### src/rtl/bcd_updown_counter_n.sv
// N-digit BCD up/down counter with synchronous load, enable, and wrap or saturate
// at the limits. Provides a registered terminal-count pulse and a zero flag.
module bcd_updown_counter_n #(
  parameter int DIGITS = 2,
  parameter int WRAP   = 1
) (
  input  logic                  clk,
  input  logic                  rst,
  input  logic                  en,
  input  logic                  cuenta,
  input  logic                  load,
  input  logic [4*DIGITS-1:0]   load_val,
  output logic [4*DIGITS-1:0]   bcd,
  output logic                  tc,
  output logic                  is_zero
);

  logic [4*DIGITS-1:0] bcd_q, bcd_d;
  logic                tc_q, tc_d;
  logic                zero_q, zero_d;
  logic                allNine, allZero;

  always_comb begin
    allNine = 1'b1;
    allZero = 1'b1;
    for (int k = 0; k < DIGITS; k++) begin
      if (bcd_q[4*k +: 4] != 4'd9) allNine = 1'b0;
      if (bcd_q[4*k +: 4] != 4'd0) allZero = 1'b0;
    end
  end

  // Next-state: load clamps each digit to 9; counting ripples carry/borrow
  // through the digit chain within one cycle.
  always_comb begin
    logic carry;
    bcd_d  = bcd_q;
    tc_d   = 1'b0;
    carry  = 1'b1;
    if (load) begin
      for (int k = 0; k < DIGITS; k++) begin
        if (load_val[4*k +: 4] > 4'd9) bcd_d[4*k +: 4] = 4'd9;
        else                           bcd_d[4*k +: 4] = load_val[4*k +: 4];
      end
    end else if (en) begin
      if (cuenta) begin
        if (allNine) begin
          tc_d = 1'b1;
          if (WRAP != 0) bcd_d = '0;
        end else begin
          for (int k = 0; k < DIGITS; k++) begin
            if (carry) begin
              if (bcd_q[4*k +: 4] == 4'd9) begin
                bcd_d[4*k +: 4] = 4'd0;
              end else begin
                bcd_d[4*k +: 4] = bcd_q[4*k +: 4] + 4'd1;
                carry = 1'b0;
              end
            end
          end
        end
      end else begin
        if (allZero) begin
          tc_d = 1'b1;
          if (WRAP != 0) bcd_d = {DIGITS{4'd9}};
        end else begin
          for (int k = 0; k < DIGITS; k++) begin
            if (carry) begin
              if (bcd_q[4*k +: 4] == 4'd0) begin
                bcd_d[4*k +: 4] = 4'd9;
              end else begin
                bcd_d[4*k +: 4] = bcd_q[4*k +: 4] - 4'd1;
                carry = 1'b0;
              end
            end
          end
        end
      end
    end
    zero_d = (bcd_d == '0);
  end

  always_ff @(posedge clk or posedge rst) begin
    if (rst) begin
      bcd_q  <= '0;
      tc_q   <= 1'b0;
      zero_q <= 1'b1;
    end else begin
      bcd_q  <= bcd_d;
      tc_q   <= tc_d;
      zero_q <= zero_d;
    end
  end

  assign bcd     = bcd_q;
  assign tc      = tc_q;
  assign is_zero = zero_q;

endmodule
### config.mk
export PLATFORM = asap7
export DESIGN_NAME = bcd_updown_counter_n
export DESIGN_NICKNAME = d
export VERILOG_FILES = /design/src/rtl/bcd_updown_counter_n.sv
export SDC_FILE = /design/constraint.sdc
export NUM_CORES = 1
export LEC_CHECK = 0
export ABC_AREA = 1
export BUFFER_PORTS_ARGS = -buffer_cell BUFx2_ASAP7_75t_R
export CAP_MARGIN = 20
export CORE_ASPECT_RATIO = 1.1
export CORE_MARGIN = 1
export CORE_UTILIZATION = 45
export CORNER = TC
export CTS_CLUSTER_SIZE = 12
export DETAILED_ROUTE_END_ITERATION = 7
export PLACE_DENSITY = 0.68
export SLEW_MARGIN = 15
export SYNTH_ARGS = -nofsm -noshare
export SYNTH_HDL_FRONTEND = slang
export SYNTH_SLANG_ARGS = --single-unit
export TNS_END_PERCENT = 1
### constraint.sdc
# times in ps, capacitances in fF
create_clock -name clk -period 737 [get_ports clk]
set_input_delay 147.4 -clock clk [delete_from_list [all_inputs] [get_ports clk]]
set_output_delay 147.4 -clock clk [all_outputs]
set_load 0.5 [all_outputs]
### Word level (Yosys, flattened, before mapping)

Cells that the tools add are included.

| storage, ports and cells | value |
|---|---|
| register bits after elaboration | 10 |
| logic and storage cells | 50 |
| output and inout port bits | 10 |
| input port bits | 13 |

| cells by class | value |
|---|---|
| mux-type cells | 32 |
| magnitude comparators | 2 |
| reduce and logical (&&, ||, !) cells | 5 |
| equal/unequal tests | 4 |
| add/sub/neg operators | 4 |

Operators by type and width:

| cell | number |
|---|---|
| 8-bit 2-to-1 mux | 5 |
| 4-bit 2-to-1 mux | 8 |
| 1-bit 2-to-1 mux | 19 |
| 4-bit by 1-bit adder with 4-bit output (second input constant) | 2 |
| 4-bit equality test (second input constant) | 2 |
| 4-bit greater-than comparator (second input constant) | 2 |
| 4-bit zero test | 2 |
| 8-bit zero test | 1 |
| 4-bit inequality test (second input constant) | 2 |
| 4-bit nonzero test | 2 |
| 4-bit by 1-bit subtractor with 4-bit output (second input constant) | 2 |

### Longest topological paths before layout

Gate-level depths: netlist of the first run.

| logic depth | value |
|---|---|
| word-level depth | 13 |
| mapped depth | 11 |
| mapped depth without buffers | 10 |

### Worst setup path after synthesis of the first run

OpenSTA, ideal clock, no wires.

| timing | value |
|---|---|
| path type | input port to flip-flop |
| start | input cuenta |
| end | register zero_q, in the netlist is_zero |
| arrival time | 314.0 ps |
| required time | 716.0 ps |
| setup time | 21.0 ps |
| stages | 11 |
| path slack | 402.0 ps |
| path buffers | 2 |
| cell sequence | BUFx3 > INVx2 > BUFx6f > OAI21x1 > NAND2x1 > AOI21x1 > AOI21x1 > NAND2x1 > NOR2x1 > NAND2x1 > NOR2x1 |

| between the ends | value |
|---|---|
| word-level cells in the longest chain between the ends | 4 |

RTL lines:

| element | line | text |
|---|---|---|
| start: declaration | 10 | `input logic cuenta,` |
| 8-bit 2-to-1 mux | 45 | `if (cuenta) begin` |
| 8-bit 2-to-1 mux | 44 | `end else if (en) begin` |
| 8-bit 2-to-1 mux | 39 | `if (load) begin` |
| 8-bit zero test | 79 | `zero_d = (bcd_d == '0);` |
| named net zero_d | 20 | `logic zero_q, zero_d;` |
| end signal: assignment | 90 | `zero_q <= zero_d;` |
| end: declaration | 20 |  |

The timed path passes the listed nets, and every way through them passes these cells.

### Worst setup path in the final report of the first run

| timing | value |
|---|---|
| start | register bcd_q[6], in the netlist bcd[6] |
| end | output bcd[6] |

RTL lines:

| element | line | text |
|---|---|---|
| start: declaration | 18 | `logic [4*DIGITS-1:0] bcd_q, bcd_d;` |
| start signal: assignment | 84 | `bcd_q <= '0;` |
| start signal: assignment | 88 | `bcd_q <= bcd_d;` |
| end: declaration | 13 | `output logic [4*DIGITS-1:0] bcd,` |

No word-level cell between the ends.

==> impl_metrics.tcl, run 1 <==
set metrics [dict create \
    run_status "finished clean" \
    grt_pass1_wl_um 523 \
    post-synth-top-area-fraction 0.2205 \
    dp_hpwl_um 277.9 \
    first_pass_iters 3 \
    rrSetupSlack_ps 447 \
    hold_path.class "reg -> reg" \
    worst-setup-path-type "reg -> out" \
    critPathCaptureType "output pin" \
    fp.dieArea_um2 66.93 \
    critPathRequiredTime_ps 590 \
    crit_path_max_incr_delay_ps 92 \
    ffs_latches_synth 10 \
    post_synth_most_frequent_cells "INVx1_ASAP7_75t_R, NAND2x1_ASAP7_75t_R, AOI21x1_ASAP7_75t_R" \
    wl_m2_um 113 \
    post-route-min-period_ps 348.2 \
    wirelength_um 309 \
    post_synth_main_area_contributors "DFFASRHQNx1_ASAP7_75t_R, AOI21x1_ASAP7_75t_R, NAND2x1_ASAP7_75t_R, OAI21x1_ASAP7_75t_R, NOR2x1_ASAP7_75t_R" \
    finish.net_count 196 \
    routed.top_layer "M5" \
    ratio_of_cells_with_drive_above_1_in_the_final_layout 0.2088 \
    power_frac_comb 0.467 \
    worst_pin_slew_ps 99.10 \
    antenna_cells_inserted 0 \
    postCtsSetupBuffers 0 \
    netSwitchingPower_w 0.00002756 \
    power.leakage_nw 12.32 \
    yosys.cell_types.count 23 \
    seq_power_share 0.305 \
    critical_path_source_type "flop" \
    initial_core_util 0.4746 \
    total_power_divided_by_cell_area_mw_per_mm2 3073 \
    dr.first_iter.drc_count 22 \
    crit_path_max_fanout 7 \
    ant_nets 0 \
    cts_tree "built" \
    clock_tree.buffer_depth 2 \
    drt-vias-per-instance 5.553 \
    clockPowerShare 0.228 \
    place.port_buffers 22 \
    row_count 23 \
    gp_routability_congestion 0.5118 \
    ys.warnings.count 1 \
    finClkSkew_ps 3.604 \
    numCtsBuffers 3 \
    clock_tree.root_cell "BUFx2_ASAP7_75t_R" \
    multi_input_area_um2 10.80 \
    grt_pass1_vias 1236 \
    grtUsageTotal 0.06207 \
    regToRegStartpoint "bcd[0]" \
    hold_violations 0 \
    cts_resized 0 \
    ff2ff_path_depth 9 \
    report.final.slew_viol_count 0 \
    internal_power_w 0.00003350 \
    cell_area_synth_um2 17.19 \
    cts_num_sinks 10 \
    sink_of_the_worst_hold_path "bcd[4]" \
    post-synth-top-area-cell "DFFASRHQNx1_ASAP7_75t_R" \
    timing.critical_path.cells "INVx1 -> BUFx2" \
    cts_max_level 1 \
    die_w_um 7.892 \
    worstSkewPairLatency_ps 39 \
    dpl.cell_count 224 \
    synth_seq_area_share 0.2205 \
    coreArea_um2 36.22 \
    yosysMostFrequentCell "INVx1_ASAP7_75t_R" \
    worst_slew_margin_rel 0.6903 \
    totalNegativeSetupSlack_ps 0 \
    post_synth.cell_area_avg_um2 0.1095 \
    rsz_0062_raised_after_global_routing "false" \
    stdcell_count 228 \
    worst_r2r_endpoint "is_zero" \
    synth-main-ff-cell "DFFASRHQNx1_ASAP7_75t_R" \
    fmax_mhz 2872 \
    timing.final.crit_share 0.4724 \
    wire_per_inst_um 1.355 \
    worst_path_max_delay_cell "DFFASRHQNx1_ASAP7_75t_R" \
    nFillCells 225 \
    overflow 0 \
    power.share.switching 0.4513 \
    synthArstFlopShare 1.000 \
    m4WireLength_um 19 \
    whs_ps 95.12 \
    crit_arrival_ps 201 \
    post-route-drc-count 0 \
    pin_count 23 \
    hold-path-cell-count 2 \
    final_util 0.5487 \
    dr_wl_m3_um 160 \
    clkTransAtPathRegs_ps 20 \
    peakVddDrop_uv 1465 \
    max-cap-violations 0 \
    area.growth.synth_to_final_pct 15.61 \
    worstHoldStart "bcd[4]" \
    grt_start_max_net_pins 12 \
    syn-instance-count 157 \
    worstSetupStartpoint "bcd[6]" \
    finalSetupViolCount 0 \
    cts_hold_buffers 0 \
    height_of_the_die_um 8.481 \
    final-seq-area_um2 3.791 \
    num_vias 1266 \
]
cell families (layout without fill, tap and decap cells):
logic type | Yosys count | count (layout) | synth area share
xor gates and xnor gates | 1 | 1 | 0.009330
buffers and inverters | 42 | 58 | 0.1484
other | 1 | 10 | 0.002545
and+or+nand+nor | 60 | 60 | 0.3367
DFF | 10 | 10 | 0.2205
AOI/OAI and AO/OA | 43 | 43 | 0.2824
stage by stage:
| step | total power, W | area, um^2 | worst slack (ps) |
|---|---|---|---|
| CTS | 0.00006144 | 19.87 | 387.4 |
| floorplan | 0.00004458 | 17.58 | 402.0 |
| global route | 0.00006347 | 19.87 | 380.4 |
| finish | 0.00006107 | 19.87 | 388.8 |
| detailed placement | 0.00004764 | 19.48 | 368.7 |
| global placement | 0.00004730 | 19.48 | 371.0 |
critical path, delay by kind of cell (launching register included):
| family | cells | cell delay [ps] |
|---|---|---|
| flops | 1 | 92 |
| buf+inv | 2 | 70 |
how the worst max path moves through the flow:
| stage | end | slack [ps] | cells after the start |
|---|---|---|---|
| 2_1_floorplan | is_zero | 402 | 11 |
| 5_1_grt | bcd[6] | 380 | 2 |
| 6_report | bcd[6] | 389 | 2 |
| 3_3_place_gp | is_zero | 371 | 9 |
| 4_1_cts | bcd[6] | 387 | 2 |
| 3_5_place_dp | is_zero | 369 | 9 |
power by group through the flow:
stage / Sequential (W) / Combinational, W / Clock (W)
floorplan: 0.0000156 / 0.0000290 / 0
CTS: 0.0000186 / 0.0000288 / 0.0000140
detailed placement: 0.0000190 / 0.0000287 / 0
global route: 0.0000188 / 0.0000301 / 0.0000145
global placement: 0.0000190 / 0.0000283 / 0
finish: 0.0000186 / 0.0000285 / 0.0000139
cell type report:
cell class | instances | share of cell area
Tap cell | 46 | 0.06750
Tie cell | 10 | 0.02201
Multi-Input combinational cell | 104 | 0.5437
Clock buffer | 4 | 0.01981
Timing Repair Buffer | 22 | 0.08070
Sequential cell | 10 | 0.1908
Inverter | 32 | 0.07557
layer usage:
metal,vias up,track usage
M6,0,0
M4,18,0.01412
M7,-,0
M5,0,0.02595
M3,54,0.1267
M1,523,-
M2,671,0.1352
cell usage in the layout (no fill, tap or decap), types with 7 or more instances in the layout:
| cell | count |
|---|---|
| INVx1_ASAP7_75t_R | 26 |
| BUFx2_ASAP7_75t_R | 25 |
| NAND2x1_ASAP7_75t_R | 24 |
| AOI21x1_ASAP7_75t_R | 22 |
| NOR2x1_ASAP7_75t_R | 19 |
| OAI21x1_ASAP7_75t_R | 15 |
| DFFASRHQNx1_ASAP7_75t_R | 10 |
| TIEHIx1_ASAP7_75t_R | 10 |
| AND3x1_ASAP7_75t_R | 7 |
state kept, by name (all words and copies together), names as in the netlist:
| register | count |
|---|---|
| is_zero | 1 |
| tc | 1 |
| bcd | 8 |
(Power assumes the default switching activity.)
==> run 2, diff against run 1 <==
--- a/config.mk
+++ b/config.mk
@@ -14,7 +14,7 @@
 export CORNER = TC
 export CTS_CLUSTER_SIZE = 12
 export DETAILED_ROUTE_END_ITERATION = 7
-export PLACE_DENSITY = 0.68
+export PLACE_DENSITY = 0.7
 export SLEW_MARGIN = 15
 export SYNTH_ARGS = -nofsm -noshare
 export SYNTH_HDL_FRONTEND = slang
==> constraint.sdc (replaced) <==
# times in ps, capacitances in fF
create_clock -name clk -period 300 [get_ports clk]
set_input_delay 60 -clock clk [delete_from_list [all_inputs] [get_ports clk]]
set_output_delay 60 -clock clk [all_outputs]
set_load 0.5 [all_outputs]
==> run 2 against run 1 <==
Compared with the run above: non-clock buffer count rose by 8; sequential share of layout area fell by 0.49 points; flip-flop and latch count unchanged; combinational power grew to 2.8 times the previous value; critical path depth increased by 6; highest routed layer unchanged; die area did not move; wire length grew 5.8%; largest cell class unchanged; via count rose by 3.6%; sequential power is 130% higher; register-to-register slack got worse by 430 ps; power grew 130%.
==> impl_metrics.tcl, run 2 (synthesis results as in run 1) <==
set metrics [dict create \
    m4WireLength_um 26 \
    ratio_of_cells_with_drive_above_1_in_the_final_layout 0.2381 \
    numCtsBuffers 3 \
    ant_nets 0 \
    final-seq-area_um2 3.791 \
    gp_routability_congestion 0.5027 \
    first_pass_iters 3 \
    worstSkewPairLatency_ps 39 \
    most-common-layout-cells "INVx1_ASAP7_75t_R, BUFx2_ASAP7_75t_R, NAND2x1_ASAP7_75t_R, AOI21x1_ASAP7_75t_R, NOR2x1_ASAP7_75t_R" \
    run_status "finished clean" \
    clock_tree.root_cell "BUFx2_ASAP7_75t_R" \
    worst_slew_margin_rel 0.7263 \
    worst_pin_slew_ps 87.59 \
    cts_num_sinks 10 \
    critical_path_source_type "flop" \
    stdcell_count 235 \
    dr_wl_m3_um 167 \
    fp.dieArea_um2 66.93 \
    grtUsageTotal 0.06631 \
    power.leakage_nw 12.92 \
    hold_path.class "in -> async" \
    post-route-drc-count 0 \
    initial_core_util 0.4746 \
    critPathRequiredTime_ps 320 \
    num_vias 1312 \
    cts_resized 0 \
    report.final.slew_viol_count 0 \
    coreArea_um2 36.22 \
    finalSetupViolCount 0 \
    wire_per_inst_um 1.391 \
    grt_pass1_wl_um 556 \
    wirelength_um 327 \
    peakVddDrop_uv 3410 \
    stdcell_area_um2 20.40 \
    rsz_0062_raised_after_global_routing "false" \
    pin_count 23 \
    place.port_buffers 22 \
    clkTransAtPathRegs_ps 18 \
    crit_arrival_ps 304 \
    worst-setup-path-type "reg -> reg" \
    overflow 0 \
    grt_pass1_vias 1314 \
    cts_max_level 1 \
    finish.net_count 204 \
    timing.final.ws_setup_ps 16.89 \
    dpl.cell_count 232 \
    nFillCells 205 \
    max-cap-violations 0 \
    cts_hold_buffers 0 \
    hold_violations 0 \
    postCtsSetupBuffers 0 \
    post-route-min-period_ps 283.1 \
    antenna_cells_inserted 0 \
    report.power.total_w 0.0001430 \
    wl_m2_um 119 \
    dp_slack_ps 22.19 \
    multi_input_area_um2 10.80 \
    drt-vias-per-instance 5.583 \
    grt_start_max_net_pins 12 \
    fmax_mhz 3532 \
    dp_hpwl_um 285.4 \
    timing.final.crit_share 0.9437 \
    area.growth.synth_to_final_pct 18.66 \
    total_power_divided_by_cell_area_mw_per_mm2 7010 \
    flip_flop_count_of_the_largest_register_all_copies_and_words_added 8 \
    post_dp_cell_area_um2 20.18 \
    dr.first_iter.drc_count 19 \
    mostFrequentLayoutCell "INVx1_ASAP7_75t_R" \
    die_w_um 7.892 \
    row_count 23 \
    clock_tree.buffer_depth 2 \
    critPathCaptureType "flop" \
    totalNegativeSetupSlack_ps 0 \
    finClkSkew_ps 2.546 \
    cts_tree "built" \
    crit_path_max_fanout 6 \
    height_of_the_die_um 8.481 \
]
-- run 2: cell types whose count changed in the layout (fill, tap and decap cells not counted) --
cell / delta
BUFx8_ASAP7_75t_R: -1
BUFx3_ASAP7_75t_R: +8
-- run 2: worst paths after layout --
path	startpoint	endpoint	slack (ps)	cells past startpoint
setup / recovery	bcd[1]	is_zero	17	8
hold / removal	rst	bcd[3]	38	2
setup reg to reg	bcd[1]	is_zero	17	8
hold reg to reg	bcd[2]	bcd[2]	103	3
max in group asynchronous	rst	is_zero	216	2
min in group clk	load_val[1]	bcd[1]	49	3
-- run 2: per-layer routing --
metal | part of all wire | vias up | global-route usage
M1 | - | 538 | -
M2 | 0.36 | 695 | 0.1406
M3 | 0.51 | 61 | 0.1370
M4 | 0.080 | 18 | 0.01990
M5 | 0.043 | 0 | 0.02462
M6 | 0 | 0 | 0
M7 | 0 | - | 0
-- run 2: metrics by stage --
stage	hold slack, ps	util
2_1_floorplan	60.19	-
3_3_place_gp	82.51	0.5572
3_5_place_dp	82.56	0.5572
4_1_cts	38.33	0.5632
5_1_grt	38.98	0.5632
6_report	37.94	0.5632
-- run 2: cell type report --
class | instances | area share
tie cells | 10 | 0.02144
flip-flops and latches | 10 | 0.1858
clock buffers | 3 | 0.01072
multi-input cells | 104 | 0.5297
repair buffers | 30 | 0.1129
well taps | 46 | 0.06576
inverters | 32 | 0.07362
-- run 2: where the power goes --
group          leakage, nW  internal (W)  switching [W]
logic                 11.0     0.0000297      0.0000491
registers             1.70     0.0000350     0.00000690
clock network        0.205     0.0000103      0.0000121
-- run 2: critical path, stage by stage (launching register included) --
cell	delay [ps]
DFFASRHQNx1_ASAP7_75t_R	93
AND2x4_ASAP7_75t_R	42
AOI21x1_ASAP7_75t_R	26
NOR3x1_ASAP7_75t_R	30
AOI21x1_ASAP7_75t_R	19
AOI21x1_ASAP7_75t_R	15
NOR2x1_ASAP7_75t_R	15
NAND2x1_ASAP7_75t_R	12
NOR2x1_ASAP7_75t_R	12
==> run 3, diff against run 2 <==
--- a/config.mk
+++ b/config.mk
@@ -5,16 +5,17 @@
 export SDC_FILE = /design/constraint.sdc
 export NUM_CORES = 1
 export LEC_CHECK = 0
-export ABC_AREA = 1
+export ABC_AREA = 0
 export BUFFER_PORTS_ARGS = -buffer_cell BUFx2_ASAP7_75t_R
 export CAP_MARGIN = 20
 export CORE_ASPECT_RATIO = 1.1
 export CORE_MARGIN = 1
 export CORE_UTILIZATION = 45
 export CORNER = TC
+export CTS_BUF_LIST = BUFx16f_ASAP7_75t_R
 export CTS_CLUSTER_SIZE = 12
 export DETAILED_ROUTE_END_ITERATION = 7
-export PLACE_DENSITY = 0.7
+export PLACE_DENSITY = 0.71
 export SLEW_MARGIN = 15
 export SYNTH_ARGS = -nofsm -noshare
 export SYNTH_HDL_FRONTEND = slang
==> run 3 against run 2 <==
Compared with the run above: clock skew is 1.7 ps lower; power is 48% higher; wire length is 0.92% higher; combinational power is 0.5% lower; critical path type unchanged; synthesized cell count is 17% lower; cell count is 9.8% lower; die area is 6.4% lower; critical path depth is 2 lower; cell area is 1.8% lower.
==> impl_metrics.tcl, run 3 <==
set metrics [dict create \
    height_of_the_die_um 8.201 \
    cell_area_synth_um2 15.73 \
    m4WireLength_um 22 \
    pin_count 23 \
    post-synth-top-area-cell "DFFASRHQNx1_ASAP7_75t_R" \
    timing.critical_path.cells "XOR2x2 -> OR4x1 -> NOR2x1 -> OR4x1 -> AND4x1 -> AND5x2" \
    syn-instance-count 131 \
    regToRegStartpoint "bcd[5]" \
    grtUsageTotal 0.06872 \
    critPathRequiredTime_ps 315 \
    finClkSkew_ps 0.7986 \
    finalSetupViolCount 0 \
    synthArstFlopShare 1.000 \
    grt_pass1_wl_um 558 \
    post-route-drc-count 0 \
    cts_tree "built" \
    crit_path_max_fanout 8 \
    yosys.cell_types.count 37 \
    nFillCells 201 \
    crit_path_max_incr_delay_ps 83 \
    cts_num_sinks 10 \
    hold_violations 0 \
    power_frac_comb 0.371 \
    ff2ff_path_depth 6 \
    fmax_mhz 3413 \
    post_synth_most_frequent_cells "INVx1_ASAP7_75t_R, NAND2x1_ASAP7_75t_R, OR3x1_ASAP7_75t_R" \
    gp_routability_congestion 0.5234 \
    post-route-min-period_ps 293.0 \
    wl_m2_um 115 \
    report.final.slew_viol_count 0 \
    clock_tree.root_cell "BUFx16f_ASAP7_75t_R" \
    critical_path_source_type "flop" \
    initial_core_util 0.4762 \
    mostFrequentLayoutCell "BUFx2_ASAP7_75t_R" \
    peakVddDrop_uv 7002 \
    ffs_latches_synth 10 \
    wire_per_inst_um 1.557 \
    critPathCaptureType "flop" \
    clock_tree.buffer_depth 2 \
    crit_arrival_ps 308 \
    overflow 0 \
    clockPowerShare 0.412 \
    cts_max_level 1 \
    finish.net_count 183 \
    ratio_of_cells_with_drive_above_1_in_the_final_layout 0.4464 \
    drt-vias-per-instance 6.160 \
    post_synth_main_area_contributors "DFFASRHQNx1_ASAP7_75t_R, NAND2x1_ASAP7_75t_R, OR3x1_ASAP7_75t_R, OA21x2_ASAP7_75t_R, BUFx3_ASAP7_75t_R" \
    post-synth-top-area-fraction 0.2410 \
    coreArea_um2 33.04 \
    netSwitchingPower_w 0.00006554 \
    crit_path_end "is_zero" \
    total_power_divided_by_cell_area_mw_per_mm2 10540 \
    worst_r2r_endpoint "is_zero" \
    power.share.switching 0.3104 \
    post_synth.cell_area_avg_um2 0.1201 \
    run_status "finished clean" \
    place.port_buffers 22 \
    dr.first_iter.drc_count 6 \
    row_count 22 \
    cpLargestDelayFamily "simple AND/OR/NAND/NOR gates" \
    grt_start_max_net_pins 11 \
    worst_pin_slew_ps 83.14 \
    seq_power_share 0.216 \
    antenna_cells_inserted 0 \
    fp.dieArea_um2 62.63 \
    clkTransAtPathRegs_ps 8 \
    worst-setup-path-type "reg -> reg" \
    area.growth.synth_to_final_pct 27.34 \
    numCtsBuffers 3 \
    post_dp_cell_area_um2 18.84 \
    report.power.total_w 0.0002111 \
    die_w_um 7.637 \
    num_vias 1306 \
    max-cap-violations 0 \
    cts_hold_buffers 0 \
    dp_slack_ps 5.847 \
    dp_hpwl_um 275.7 \
    flip_flop_count_of_the_largest_register_all_copies_and_words_added 8 \
    hold_path.class "in -> async" \
    rsz_0062_raised_after_global_routing "false" \
    totalNegativeSetupSlack_ps 0 \
    synth-main-ff-cell "DFFASRHQNx1_ASAP7_75t_R" \
    ant_nets 0 \
    worstSkewPairLatency_ps 34 \
    stdcell_area_um2 20.03 \
    crit_path_frequent_cell "OR4x1_ASAP7_75t_R" \
    most-common-layout-cells "BUFx2_ASAP7_75t_R, INVx1_ASAP7_75t_R, NAND2x1_ASAP7_75t_R, BUFx3_ASAP7_75t_R, OR3x1_ASAP7_75t_R" \
    worst_slew_margin_rel 0.7402 \
    timing.final.ws_setup_ps 6.999 \
    worstSetupStartpoint "bcd[5]" \
    worst_path_max_delay_cell "DFFASRHQNx1_ASAP7_75t_R" \
    synth_seq_area_share 0.2410 \
    grt_pass1_vias 1284 \
    worstPathBufferInverterCount 0 \
    internal_power_w 0.0001456 \
    first_pass_iters 2 \
    dr_wl_m3_um 171 \
    timing.final.crit_share 0.9767 \
    rrSetupSlack_ps 7 \
    ys.warnings.count 1 \
    path_depth 6 \
    power.leakage_nw 14.99 \
    wirelength_um 330 \
]
run 3: changes by cell type after synthesis, sizes merged, moves of 4 or more:
cell	change
OA211	+4
OR4	+6
NOR2	-15
OA21	+7
OR3	+10
AOI21	-20
INV	-12
OAI21	-13
NAND2	-13
run 3: final cells by class:
class,instances,area [um^2],area share
Tie cell,10,0.4374,0.02183
Clock buffer,3,0.9623,0.04803
Multi-Input combinational cell,89,9.535,0.4760
Sequential cell,10,3.791,0.1892
Inverter,20,1.079,0.05386
Tap cell,44,1.283,0.06405
Timing Repair Buffer,36,2.945,0.1470
run 3: worst min-delay path by stage:
stage,from,end,slack (ps),depth (start not counted)
2_1_floorplan,rst,bcd[0],60,1
3_3_place_gp,rst,bcd[1],81,2
3_5_place_dp,rst,bcd[2],82,2
4_1_cts,rst,bcd[2],45,2
5_1_grt,rst,bcd[2],46,2
6_report,rst,bcd[2],44,2
run 3: logic make-up (layout without fill, tap and decap cells):
logic type,count (synthesis),after routing,share of synthesized area
simple gates,55,55,0.3392
xor+xnor,3,3,0.03058
other cells,1,10,0.002780
compound gates,31,31,0.2363
flops,10,10,0.2410
buf+inv,31,59,0.1501
run 3: worst register-to-register path, stage by stage, from the launching register on:
cell and delay (ps):
DFFASRHQNx1_ASAP7_75t_R 83, XOR2x2_ASAP7_75t_R 42, OR4x1_ASAP7_75t_R 40, NOR2x1_ASAP7_75t_R 12, OR4x1_ASAP7_75t_R 22, AND4x1_ASAP7_75t_R 34
AND5x2_ASAP7_75t_R 41
run 3: metal layers:
| layer | vias to the layer above | share of wire | GRT usage |
|---|---|---|---|
| M1 | 519 | - | - |
| M2 | 687 | 0.35 | 0.1376 |
| M3 | 79 | 0.52 | 0.1464 |
| M4 | 21 | 0.067 | 0.01051 |
| M5 | 0 | 0.064 | 0.03931 |
| M6 | 0 | 0 | 0 |
| M7 | - | 0 | 0 |
run 3: timing repair:
action                                  4_1_cts  5_1_grt
setup buffers                                 0        2
endpoints found under the setup margin        0        1
gates resized for setup                       0        0
run 3: through the flow:
stage	util	hold WS, ps	cells
2_1_floorplan	-	60.19	140
3_3_place_gp	0.5702	81.16	207
3_5_place_dp	0.5702	81.52	207
4_1_cts	0.5993	44.54	210
5_1_grt	0.6064	46.25	212
6_report	0.6064	43.78	212
run 3: power by group through the flow:
stage                clock, W  combinational [W]  sequential [W]
finish              0.0000870          0.0000784       0.0000457
global route        0.0000892          0.0000821       0.0000461
floorplan                   0          0.0000672       0.0000402
CTS                 0.0000875          0.0000745       0.0000472
global placement            0          0.0000739       0.0000476
detailed placement          0          0.0000743       0.0000476
